## src/rtl/updown_counter_mode.sv

```systemverilog
// Parametrised up/down/load counter with wrap, saturate, auto-reload and
// one-shot boundary modes, compare output and sticky boundary flags.
module updown_counter_mode #(
    parameter int WIDTH   = 8,
    parameter int MAX_VAL = 2**WIDTH-1,
    parameter int STEP_W  = 4
) (
    input  logic              clk,
    input  logic              rst,
    input  logic              en,
    input  logic              up,
    input  logic              load,
    input  logic [WIDTH-1:0]  loadin,
    input  logic [STEP_W-1:0] step,
    input  logic [1:0]        mode,
    input  logic              clr_flags,
    input  logic [WIDTH-1:0]  cmp_val,
    output logic [WIDTH-1:0]  y,
    output logic              tc,
    output logic              ovf,
    output logic              udf,
    output logic              done,
    output logic              match
);

    typedef enum logic [1:0] {
        M_WRAP   = 2'b00,
        M_SAT    = 2'b01,
        M_RELOAD = 2'b10,
        M_ONESHOT = 2'b11
    } mode_e;

    localparam logic [WIDTH:0]   MAXV = (WIDTH+1)'(MAX_VAL);
    localparam logic [WIDTH:0]   MODV = MAXV + 1'b1;
    localparam logic [WIDTH-1:0] MAXY = WIDTH'(MAX_VAL);

    mode_e            md;
    logic [WIDTH:0]   y_ext;
    logic [WIDTH:0]   step_ext;
    logic [WIDTH:0]   sum;
    logic [WIDTH-1:0] load_val;
    logic             counting;
    logic             up_evt;
    logic             dn_evt;

    logic [WIDTH-1:0] y_n;
    logic             tc_n;
    logic             ovf_n;
    logic             udf_n;
    logic             done_n;

    assign md       = mode_e'(mode);
    assign y_ext    = {1'b0, y};
    assign step_ext = (WIDTH+1)'(step);
    assign sum      = y_ext + step_ext;
    assign load_val = (loadin > MAXY) ? MAXY : loadin;
    assign counting = en && (step != '0) && !done;
    assign up_evt   = up && (sum > MAXV);
    assign dn_evt   = !up && (y_ext < step_ext);

    // Compare against the registered count, no extra latency.
    assign match = (y == cmp_val);

    // Next-state selection: load, then counting with boundary handling.
    always_comb begin
        y_n    = y;
        tc_n   = 1'b0;
        ovf_n  = ovf & ~clr_flags;
        udf_n  = udf & ~clr_flags;
        done_n = done;
        if (load) begin
            y_n    = load_val;
            done_n = 1'b0;
        end else if (counting) begin
            if (up_evt || dn_evt) begin
                tc_n  = 1'b1;
                ovf_n = ovf_n | up_evt;
                udf_n = udf_n | dn_evt;
                unique case (md)
                    M_WRAP: begin
                        if (up) y_n = WIDTH'(sum - MODV);
                        else    y_n = WIDTH'(y_ext + MODV - step_ext);
                    end
                    M_SAT: begin
                        y_n = up ? MAXY : '0;
                    end
                    M_RELOAD: begin
                        y_n = load_val;
                    end
                    M_ONESHOT: begin
                        y_n    = up ? MAXY : '0;
                        done_n = 1'b1;
                    end
                endcase
            end else begin
                if (up) y_n = WIDTH'(sum);
                else    y_n = WIDTH'(y_ext - step_ext);
            end
        end
    end

    // State register with synchronous active-high reset.
    always_ff @(posedge clk) begin
        if (rst) begin
            y    <= '0;
            tc   <= 1'b0;
            ovf  <= 1'b0;
            udf  <= 1'b0;
            done <= 1'b0;
        end else begin
            y    <= y_n;
            tc   <= tc_n;
            ovf  <= ovf_n;
            udf  <= udf_n;
            done <= done_n;
        end
    end

endmodule

```

## config.mk

```make
export PLATFORM = ihp-sg13g2
export DESIGN_NAME = updown_counter_mode
export DESIGN_NICKNAME = d
export VERILOG_FILES = /design/src/rtl/updown_counter_mode.sv
export SDC_FILE = /design/constraint.sdc
export NUM_CORES = 1
export LEC_CHECK = 0
export ABC_AREA = 1
export BUFFER_PORTS_ARGS = -buffer_cell sg13g2_buf_4
export CAP_MARGIN = 5
export CORE_UTILIZATION = 30
export CTS_CLUSTER_SIZE = 6
export DETAILED_ROUTE_END_ITERATION = 7
export PLACE_DENSITY_LB_ADDON = 0.08
export SYNTH_ARGS = -nofsm -noshare
export SYNTH_HDL_FRONTEND = slang
export SYNTH_SLANG_ARGS = --single-unit
```

## constraint.sdc

```tcl
create_clock -name clk -period 2.3 [get_ports clk]
set_input_delay 0 -clock clk [delete_from_list [all_inputs] [get_ports clk]]
set_output_delay 0 -clock clk [all_outputs]
set_load 0.03 [all_outputs]
```

Word level (Yosys, flattened, before mapping)
Cells that the tools add are included.
{"block": "totals", "regBits": 12, "latchBits": 0, "mem_bits_rw": 0, "romBits": 0, "inputBits": 28, "output_inout_bits": 13, "elab_cells": 50, "n_memories": 0}
{"block": "classes", "add_sub_neg": 5, "n_mul": 0, "div_mod_pow": 0, "n_lt_le_gt_ge": 2, "n_eq_ne": 4, "shifts": 0, "n_mux": 14, "bitwise": 6, "n_reduce_logical": 14}
{"op": "$mux W8", "n": 6}
{"op": "$pmux W8 S3", "n": 1}
{"op": "$sub A8 B4 Y8", "n": 2}
{"op": "$add A8 B4 Y9", "n": 1}
{"op": "$gt A9 B8 Y1 const B", "n": 1}
{"op": "$add A8 B1 Y8 const B", "n": 1}
{"op": "$eq A8 B8 Y1", "n": 1}
{"op": "$lt A8 B4 Y1", "n": 1}
{"op": "$sub A8 B1 Y8 const B", "n": 1}
{"op": "$mux W1", "n": 7}
{"op": "$eq A2 B2 Y1 const B", "n": 2}
{"op": "$logic_and A1 B1 Y1", "n": 4}
{"op": "$reduce_bool A4 Y1", "n": 1}
{"op": "$reduce_or A2 Y1", "n": 2}
{"op": "$reduce_and A3 Y1", "n": 1}
{"op": "$reduce_or A3 Y1", "n": 1}
{"op": "$and A1 B1 Y1", "n": 2}
{"op": "$eq A2 B1 Y1 const B", "n": 1}
{"op": "$logic_not A1 Y1", "n": 2}
{"op": "$logic_not A2 Y1", "n": 1}
{"op": "$not A1 Y1", "n": 2}
{"op": "$or A1 B1 Y1", "n": 2}
{"op": "$reduce_bool A2 Y1", "n": 1}
{"op": "$logic_or A1 B1 Y1", "n": 1}

Longest topological paths before layout
Gate-level depths: netlist of run 1.
{"block": "depth", "ltp_word": 7, "depth_mapped": 16, "ltp_nobuf": 16}

Least setup slack after synthesis of run 1
OpenSTA, ideal clock, no wires.
{"block": "synth_timing", "kind": "flip-flop to flip-flop", "startpoint": "register y[1]", "endpoint": "register y[6]", "setup_ns": 0.121, "t_arrival_ns": 1.367, "path_slack_ns": 0.812, "stages_incl_launch_ff": 15, "path_cell_list": "dfrbpq_1 -> xor2_1 -> nand2_2 -> nand2_2 -> nand2_2 -> nand2_2 -> nand2_2 -> a21oi_2 -> nand4_1 -> nand2_2 -> nand2_2 -> nand2_1 -> nand2_2 -> nand2_2 -> a21oi_2"}
{"block": "synth_between", "elab_chain_cells": 7, "elab_cells_between_ends": 16, "classes_between": "add/sub (5); order compare (2); mux (6); reduce/logical (3)"}
{"item": "start, declared", "line_no": "18", "rtl": "output logic [WIDTH-1:0] y,"}
{"item": "start signal, assigned", "line_no": "111", "rtl": "y <= y_n;"}
{"item": "$add A8 B1 Y8 / $add A8 B4 Y9 (equally long branches)", "line_no": "82, 55"}
{"item": "$sub A8 B4 Y8, or another cell as far along", "line_no": "82", "rtl": "else y_n = WIDTH'(y_ext + MODV - step_ext);"}
{"item": "$mux W8 / $logic_and A1 B1 Y1 (equally long branches)", "line_no": "81, 58"}
{"item": "$pmux W8 S3 / $logic_or A1 B1 Y1 (equally long branches)", "line_no": "79, 75"}
{"item": "$mux W8 (*)", "line_no": "75", "rtl": "if (up_evt || dn_evt) begin"}
{"item": "$mux W8 (*)", "line_no": "74", "rtl": "end else if (counting) begin"}
{"item": "$mux W8 (*)", "line_no": "71", "rtl": "if (load) begin"}
Every way passes the cells marked *; elsewhere a longest branch is shown, timed or not. The select of a mux whose other input is x is not followed.
A chain may end at the register's enable or synchronous reset.

Worst setup path after layout of run 1
{"block": "layout_timing", "startpoint": "register y[1]", "endpoint": "register y[3]"}
The elaborated chain is that of the path after synthesis.

==> results of run 1 <==
==> cells by family after synthesis <==
| kind of cell | after synthesis | share of synthesized area |
|---|---|---|
| AOI/OAI and AO/OA | 43 | 0.201 |
| xor gates and xnor gates | 13 | 0.0860 |
| buffers and inverters | 30 | 0.0918 |
| DFF | 12 | 0.268 |
| other | 1 | 0.00331 |
| and+or+nand+nor | 88 | 0.350 |
==> state kept, by name, summed over array words and instances (netlist names) <==
signal,flops
udf,1
tc,1
ovf,1
y,8
done,1
==> cells in the mapped netlist <==
cell type / count
nand2b_1: 11
tiehi: 1
nand2_2: 16
xnor2_1: 9
buf_8: 1
nor2b_1: 3
a22oi_1: 7
buf_2: 2
nand2_1: 30
o21ai_1: 13
a21oi_2: 6
inv_2: 1
xor2_1: 4
buf_4: 1
nor4_1: 2
or2_1: 1
nand3_1: 10
inv_1: 24
nor2_1: 9
nand4_1: 4
buf_1: 1
nor3_1: 2
a221oi_1: 1
a21oi_1: 16
dfrbpq_1: 12
==> what timing repair did <==
item,in CTS,in global routing
endpoints found under the hold margin,6,0
setup buffers,0,0
hold buffers,2,0
endpoints found under the setup margin,0,0
==> metal layers <==
layer | vias up | track usage
Metal1 | 724 | -
Metal2 | 563 | 0.121
Metal3 | 2 | 0.0857
Metal4 | 0 | 0
Metal5 | - | 0
==> critical path: stages, from the launching register on <==
cell and delay (ns):
dfrbpq_1 0.27, xor2_1 0.20, nand2_2 0.08, nand2_2 0.04
nand2_2 0.05, nand2_2 0.04, nand2_2 0.06, a21oi_2 0.08
nand4_1 0.21, nand2_2 0.10, buf_1 0.16, nand2_2 0.13
nand2_1 0.08, nand2_2 0.06, nand2_2 0.04, a21oi_2 0.05
==> area by class of cell <==
| cell class | instances | area [um2] | share of cell area |
|---|---|---|---|
| Multi-Input combinational cell | 144 | 1400 | 0.480 |
| Timing Repair Buffer | 48 | 657 | 0.226 |
| Sequential cell | 12 | 588 | 0.202 |
| Inverter | 25 | 138 | 0.0474 |
| Tie cell | 12 | 87.1 | 0.0299 |
| Clock buffer | 3 | 43.5 | 0.0150 |
==> metrics by stage <==
step | area (um2) | utilization | std cells | hold slack [ns] | worst slack, ns
floorplan | 2270 | - | 198 | 0.0499 | 0.812
global placement | 2830 | 0.401 | 239 | 0.178 | 0.531
detailed placement | 2830 | 0.401 | 239 | 0.179 | 0.536
CTS | 2910 | 0.412 | 244 | 0.0491 | 0.519
global route | 2910 | 0.412 | 244 | 0.0683 | 0.339
finish | 2910 | 0.412 | 244 | 0.0524 | 0.553
==> power by group through the flow <==
stage,registers [uW],clock network (uW),logic (uW)
4_1_cts,312,98.3,199
6_report,311,92.6,198
3_5_place_dp,316,0,196
5_1_grt,313,106,221
2_1_floorplan,324,0,115
3_3_place_gp,315,0,199
==> worst paths after layout <==
path         cells after the start      start  endpoint
min                              4  clr_flags       udf
min reg2reg                      2        udf       udf
max reg2reg                     15       y[1]      y[3]
max                             15       y[1]      y[3]
==> layout by cell type (no fill, tap or decap), types with 4 or more instances in the layout <==
cell type | synthesis | final
nand2_2 | 16 | 16
a21oi_2 | 6 | 6
inv_1 | 24 | 24
nor2_1 | 9 | 9
buf_4 | 1 | 43
tiehi | 1 | 12
nand4_1 | 4 | 4
buf_1 | 1 | 6
xnor2_1 | 9 | 9
o21ai_1 | 13 | 13
nand2b_1 | 11 | 11
a21oi_1 | 16 | 16
xor2_1 | 4 | 4
dfrbpq_1 | 12 | 12
a22oi_1 | 7 | 7
nand2_1 | 30 | 30
nand3_1 | 10 | 10
==> flow_metrics.tcl, run 1 <==
set metrics [dict create \
    grt_pass1_wl_um 8180 \
    cts_tree "built" \
    cap_viol_max_count 0 \
    num_antenna_cells 0 \
    p_leak_uw 0.271 \
    io_pins 41 \
    rsz0062_at_grt "false" \
    path_class "flop to flop" \
    wire_per_inst_um 20.6 \
    cp-end-kind "flop" \
    cts_buffer_depth 2 \
    cts_made_buffers 3 \
    critPathRequiredTime_ns 2.36 \
    power.switching_uw 165 \
    layout-drive-gt1-share 0.270 \
    power.total_uw 602 \
    comb_power_share 0.329 \
    min_period_ns 1.75 \
    finClkSkew_ns 0.00503 \
    clock_sinks 12 \
    via_per_inst 5.28 \
    synthToLayoutAreaGrowth_pct 32.7 \
    fmax_mhz 572 \
    tns_ns 0 \
    tightest_slew_ns 0.222 \
    drt-total-wl_um 5020 \
    slew-limit-headroom 0.911 \
    root_buffer "buf_4" \
    die_w_um 121 \
    dr.pass1.iters 4 \
    core_um2 7070 \
    syn_inst 187 \
    drt.antenna.violating_nets 0 \
    die_y_um 121 \
    vias 1289 \
    synth_top_area_cell "dfrbpq_1" \
    antenna_found_initial 0 \
    ys_seq_elements 12 \
    swShare 0.274 \
    grtUsageTotal 0.0507 \
    yosysWarnings 1 \
    final_max_slew_viol_count 0 \
    first_global_vias 1377 \
    cp_max_fo 7 \
    post-route-drc-count 0 \
    p_clk_frac 0.154 \
    setup_viol_count_final 0 \
    min_path_type "primary input to flop" \
    internal_power_uw 437 \
    die_area_um2 14500 \
    num_rows 22 \
    drt_iter0_drc 46 \
    gp_congestion 0.483 \
    wl_metal2_um 2700 \
    pwr-share-seq 0.518 \
    fin_crit_sh 0.760 \
    ys_seq_area_frac 0.268 \
    ys_types 25 \
    power.density_nw_per_um2 207 \
    status "finished clean" \
    clock_latency_ns 0.17 \
    cts_resized 0 \
    arrival_ns 1.81 \
    reg2reg_slack_ns 0.55 \
    htree_num_levels 1 \
    syn_area_um2 2190 \
    hold_viol_final 0 \
    wl_metal3_um 2310 \
    synth_top_area_frac 0.268 \
    n_tap_cell 0 \
    nets 274 \
    grt_overflow 0 \
    initial_core_util 0.310 \
    port_buffers 40 \
    avgSynthCellArea_um2 11.7 \
    clk_pin_slew_ns 0.05 \
    nFillCells 474 \
    ir_drop_mv 8.61 \
    critPathLaunchType "flop" \
    top_layer "Metal4" \
    wl_metal4_um 21 \
    grt_max_degree 9 \
    drv_fanout 0 \
    synth.area.top_cells "dfrbpq_1, nand2_1, nand2_2, a21oi_1, inv_1" \
    place_hpwl_um 4240 \
]
Power figures use the tool's default switching activity.
==> inputs of run 2 (changes only) <==
Clock period 2.3 ns to 1.6 ns, I/O delays scaled along.
==> run 2 against run 1 <==
Largest cell class unchanged. Via count is 5.4% higher. Highest routed layer unchanged. Sequential power increased by 42%. Setup slack worse by 0.41 ns.
==> flow_metrics.tcl, run 2 (synthesized netlist as in run 1, its figures left out) <==
set metrics [dict create \
    path_class "flop to flop" \
    wire_per_inst_um 20.7 \
    slowest_delay_ns 0.21 \
    root_buffer "buf_4" \
    clk_pin_slew_ns 0.05 \
    first_global_vias 1373 \
    hold_viol_final 0 \
    critPathLaunchType "flop" \
    reg2reg_from "y[1]" \
    status "finished clean" \
    gp_congestion 0.479 \
    hp-start "clr_flags" \
    die_w_um 121 \
    setup_viol_count_final 0 \
    reg2reg_slack_ns 0.14 \
    cp-end-kind "flop" \
    cap_viol_max_count 0 \
    cts_made_buffers 3 \
    ir_drop_mv 5.85 \
    crit_family "simple AND/OR/NAND/NOR gates" \
    final_common_cell "buf_4" \
    place_hpwl_um 4370 \
    htree_num_levels 1 \
    fin_util 0.422 \
    initial_core_util 0.310 \
    num_antenna_cells 0 \
    regMostFlops "y" \
    die_y_um 121 \
    p_leak_uw 0.268 \
    nets 283 \
    slowest_stage "dfrbpq_1" \
    min_period_ns 1.46 \
    grt_pass1_wl_um 8290 \
    fmax_mhz 687 \
    via_per_inst 5.37 \
    num_rows 22 \
    arrival_ns 1.51 \
    die_area_um2 14500 \
    layout-drive-gt1-share 0.269 \
    cp_cell_sequence "inv_1 -> nand2_1 -> a21oi_2 -> o21ai_1 -> nand2_1 -> nand2_2 -> inv_2 -> nand3_1 -> nand2b_2 -> nand2_2 -> buf_1 -> a21oi_1 -> nand2_2 -> nand2_2 -> a21oi_2" \
    drt.antenna.violating_nets 0 \
    final_max_slew_viol_count 0 \
    grt_max_degree 9 \
    crit_buf_inv 3 \
    tns_ns 0 \
    path_common_cell "nand2_2" \
    vias 1358 \
    fin_crit_sh 0.910 \
    tightest_slew_ns 0.212 \
    drt-total-wl_um 5230 \
    cts_buffer_depth 2 \
    n_tap_cell 0 \
    clock_sinks 12 \
    core_um2 7070 \
    cp_max_fo 4 \
    synthToLayoutAreaGrowth_pct 36.0 \
    clock_latency_ns 0.18 \
    drt_iter0_drc 60 \
    largest_reg_flops 8 \
    grtUsageTotal 0.0520 \
    slew-limit-headroom 0.915 \
    grt_overflow 0 \
    drv_fanout 0 \
    whs_path_depth 4 \
    antenna_found_initial 0 \
    r2r-end "y[6]" \
    cts_tree "built" \
    post-route-drc-count 0 \
    layout_common_cells "buf_4, nand2_1, inv_1" \
    port_buffers 40 \
    io_pins 41 \
    critPathRequiredTime_ns 1.65 \
    finClkSkew_ns 0.00537 \
    hold_end "ovf" \
    reg2reg_depth 15 \
    min_path_type "primary input to flop" \
    power.density_nw_per_um2 295 \
    dr.pass1.iters 6 \
]
## run 2: worst register-to-register path, stage delays in order, from the launching register on
cell	delay, ns
dfrbpq_1	0.21
inv_1	0.06
nand2_1	0.07
a21oi_2	0.09
o21ai_1	0.09
nand2_1	0.06
nand2_2	0.05
inv_2	0.05
nand3_1	0.13
nand2b_2	0.16
nand2_2	0.06
buf_1	0.10
a21oi_1	0.08
nand2_2	0.04
nand2_2	0.04
a21oi_2	0.05
## run 2: repair_timing
action / CTS / global route
endpoints found under the hold margin: 6 / 0
hold buffers: 2 / 0
setup endpoints to repair: 0 / 8
gates resized for setup: 0 / 2
setup buffers: 0 / 3
## run 2: area by class of cell
cell class,count,area [um2]
clock buffers,3,43.5
tie cells,12,87.1
repair buffers,57,724
multi-input cells,144,1400
flip-flops and latches,12,588
inverters,25,138
fillers,478,4080
## run 2: power by group
part	switching [uW]	internal, uW	total (uW)
Combinational	164	137	300
Clock	66.7	69.1	136
Sequential	13.6	429	443
## run 2: how the worst max path moves through the flow
stage | end | start | depth (start not counted) | slack (ns)
6_report | y[6] | y[1] | 15 | 0.14
5_1_grt | y[6] | y[1] | 15 | -0.004
4_1_cts | y[2] | y[1] | 15 | 0.06
3_5_place_dp | y[2] | y[1] | 15 | 0.08
3_3_place_gp | y[2] | y[1] | 15 | 0.07
2_1_floorplan | y[6] | y[1] | 14 | 0.11
## run 2: per-layer routing
layer	GRT usage	wire, um	up-vias
Metal5	0	0	-
Metal4	0.00231	139	0
Metal3	0.0827	2320	23
Metal2	0.128	2770	590
Metal1	-	-	745
## run 2: metrics by stage
| stage | power, uW | cells | setup slack (ns) | hold WS, ns | cell area, um2 |
|---|---|---|---|---|---|
| after global routing | 929 | 253 | -0.00382 | 0.0495 | 2980 |
| after global placement | 745 | 245 | 0.0672 | 0.176 | 2880 |
| after detailed placement | 741 | 245 | 0.0815 | 0.177 | 2880 |
| after CTS | 884 | 250 | 0.0560 | 0.0443 | 2950 |
| after floorplan | 630 | 198 | 0.112 | 0.0499 | 2270 |
| final | 879 | 253 | 0.144 | 0.0493 | 2980 |
==> inputs of run 3 (changes only) <==
Settings changed: PLACE_DENSITY from default to 0.5, PLACE_DENSITY_LB_ADDON 0.08 to default.
Clock period 1.6 ns to 1.8 ns, I/O delays scaled along.
==> run 3 against run 2 <==
Sequential cell count unchanged. Setup slack worse by 0.0086 ns. Sequential share of layout area grew 0.34 points. Sequential power fell by 10%. Wire length increased by 1.5%. First-iteration DRC count down 38%. Global-route usage about the same. Maximum frequency fell by 13%. Total power is 12% lower. Combinational power decreased by 15%. Critical endpoint is now y[7].
==> flow_metrics.tcl, run 3 (synthesized netlist as in run 1, its figures left out) <==
set metrics [dict create \
    status "finished clean" \
    layout_common_cells "buf_4, nand2_1, inv_1" \
    crit_buf_inv 1 \
    dp_cells 240 \
    gp_congestion 0.468 \
    die_w_um 121 \
    cts_made_buffers 3 \
    drv_fanout 0 \
    vias 1324 \
    grtUsageTotal 0.0524 \
    power.density_nw_per_um2 265 \
    min_period_ns 1.66 \
    path_common_cell "nand2_2" \
    path_class "flop to flop" \
    grt_overflow 0 \
    core_um2 7070 \
    arrival_ns 1.72 \
    grt_pass1_wl_um 8510 \
    drt-total-wl_um 5310 \
    setup_viol_count_final 0 \
    slowest_stage "dfrbpq_1" \
    cp-end-kind "flop" \
    htree_num_levels 1 \
    initial_core_util 0.310 \
    root_buffer "buf_4" \
    first_global_vias 1370 \
    cts_tree "built" \
    slowest_delay_ns 0.27 \
    drt.antenna.violating_nets 0 \
    p_leak_uw 0.269 \
    n_tap_cell 0 \
    timing.final.ws_setup_ns 0.136 \
    cp_max_fo 8 \
    tightest_slew_ns 0.212 \
    crit_family "simple AND/OR/NAND/NOR gates" \
    slew-limit-headroom 0.915 \
    cap_viol_max_count 0 \
    cp_cell_sequence "xor2_1 -> nand2_2 -> nand2_2 -> nand2_2 -> nand2_2 -> nand2_2 -> a21oi_2 -> nand4_1 -> nand2_2 -> buf_1 -> a21oi_1 -> nand2_2 -> nand2_2 -> a21oi_2" \
    die_y_um 121 \
    final_cells 247 \
    port_buffers 40 \
    cts_resized 0 \
    place_hpwl_um 4410 \
    num_antenna_cells 0 \
    drt_iter0_drc 37 \
    final_common_cell "buf_4" \
    clock_latency_ns 0.18 \
    grt_max_degree 9 \
    hold_viol_final 0 \
    finClkSkew_ns 0.00767 \
    via_per_inst 5.36 \
    io_pins 41 \
    nets 277 \
    fin_crit_sh 0.925 \
    min_path_type "primary input to flop" \
    wire_per_inst_um 21.5 \
    largest_reg_flops 8 \
    antenna_found_initial 0 \
    cts_buffer_depth 2 \
    num_rows 22 \
    fmax_mhz 601 \
    final_max_slew_viol_count 0 \
    place_ws_ns 0.120 \
    clk_pin_slew_ns 0.05 \
    layout-drive-gt1-share 0.267 \
    clock_sinks 12 \
    ir_drop_mv 4.72 \
    regMostFlops "y" \
    critPathLaunchType "flop" \
    die_area_um2 14500 \
    post-route-drc-count 0 \
    dr.pass1.iters 4 \
    critPathRequiredTime_ns 1.85 \
    synthToLayoutAreaGrowth_pct 33.7 \
]
-- run 3: changes by cell type in the layout (fill, tap and decap cells not counted), sizes merged --
cell / before / now
buf: 58 / 52
-- run 3: timing repair --
action                                  4_1_cts  5_1_grt
endpoints found under the setup margin        0        7
endpoints found under the hold margin         6        0
hold buffers                                  2        0
setup buffers                                 0        2
-- run 3: report_power, final --
part           switching (uW)  internal (uW)
combinational             141            115
sequential               16.0            381
clock                    62.3           61.5
-- run 3: routing by layer --
metal / part of all wire / track usage / wire, um / up-vias
Metal2: 0.53 / 0.133 / 2810 / 566
Metal4: 0.021 / 0 / 110 / 0
Metal3: 0.45 / 0.0827 / 2380 / 28
Metal5: 0 / 0 / 0 / -
Metal1: - / - / - / 730
-- run 3: cell type report --
type,instances,area [um2]
multi-input cells,144,1400
tie cells,12,87.1
inverters,25,138
repair buffers,51,679
clock buffers,3,43.5
fillers,484,4130
flip-flops and latches,12,588
-- run 3: worst register-to-register path, stage delays in order, from the launching register on --
cell and delay [ns]:
dfrbpq_1 0.27, xor2_1 0.20, nand2_2 0.09, nand2_2 0.04, nand2_2 0.04, nand2_2 0.04
nand2_2 0.06, a21oi_2 0.08, nand4_1 0.20, nand2_2 0.07, buf_1 0.18, a21oi_1 0.12
nand2_2 0.04, nand2_2 0.05, a21oi_2 0.06
-- run 3: through the flow --
stage / util / total power (uW) / hold WS (ns) / cell area [um2] / TNS, ns
2_1_floorplan: - / 560 / 0.0499 / 2270 / 0
3_3_place_gp: 0.402 / 660 / 0.179 / 2840 / 0
3_5_place_dp: 0.402 / 657 / 0.176 / 2840 / 0
4_1_cts: 0.413 / 787 / 0.0445 / 2920 / 0
5_1_grt: 0.415 / 825 / 0.0601 / 2930 / -0.0210
6_report: 0.415 / 778 / 0.0444 / 2930 / 0
-- run 3: path summary, 6_finish.rpt --
check | startpoint | endpoint | slack [ns] | cells after the start
setup / recovery | y[1] | y[7] | 0.14 | 14
setup reg to reg | y[1] | y[7] | 0.14 | 14
hold / removal | clr_flags | udf | 0.04 | 4
hold reg to reg | ovf | ovf | 0.31 | 2
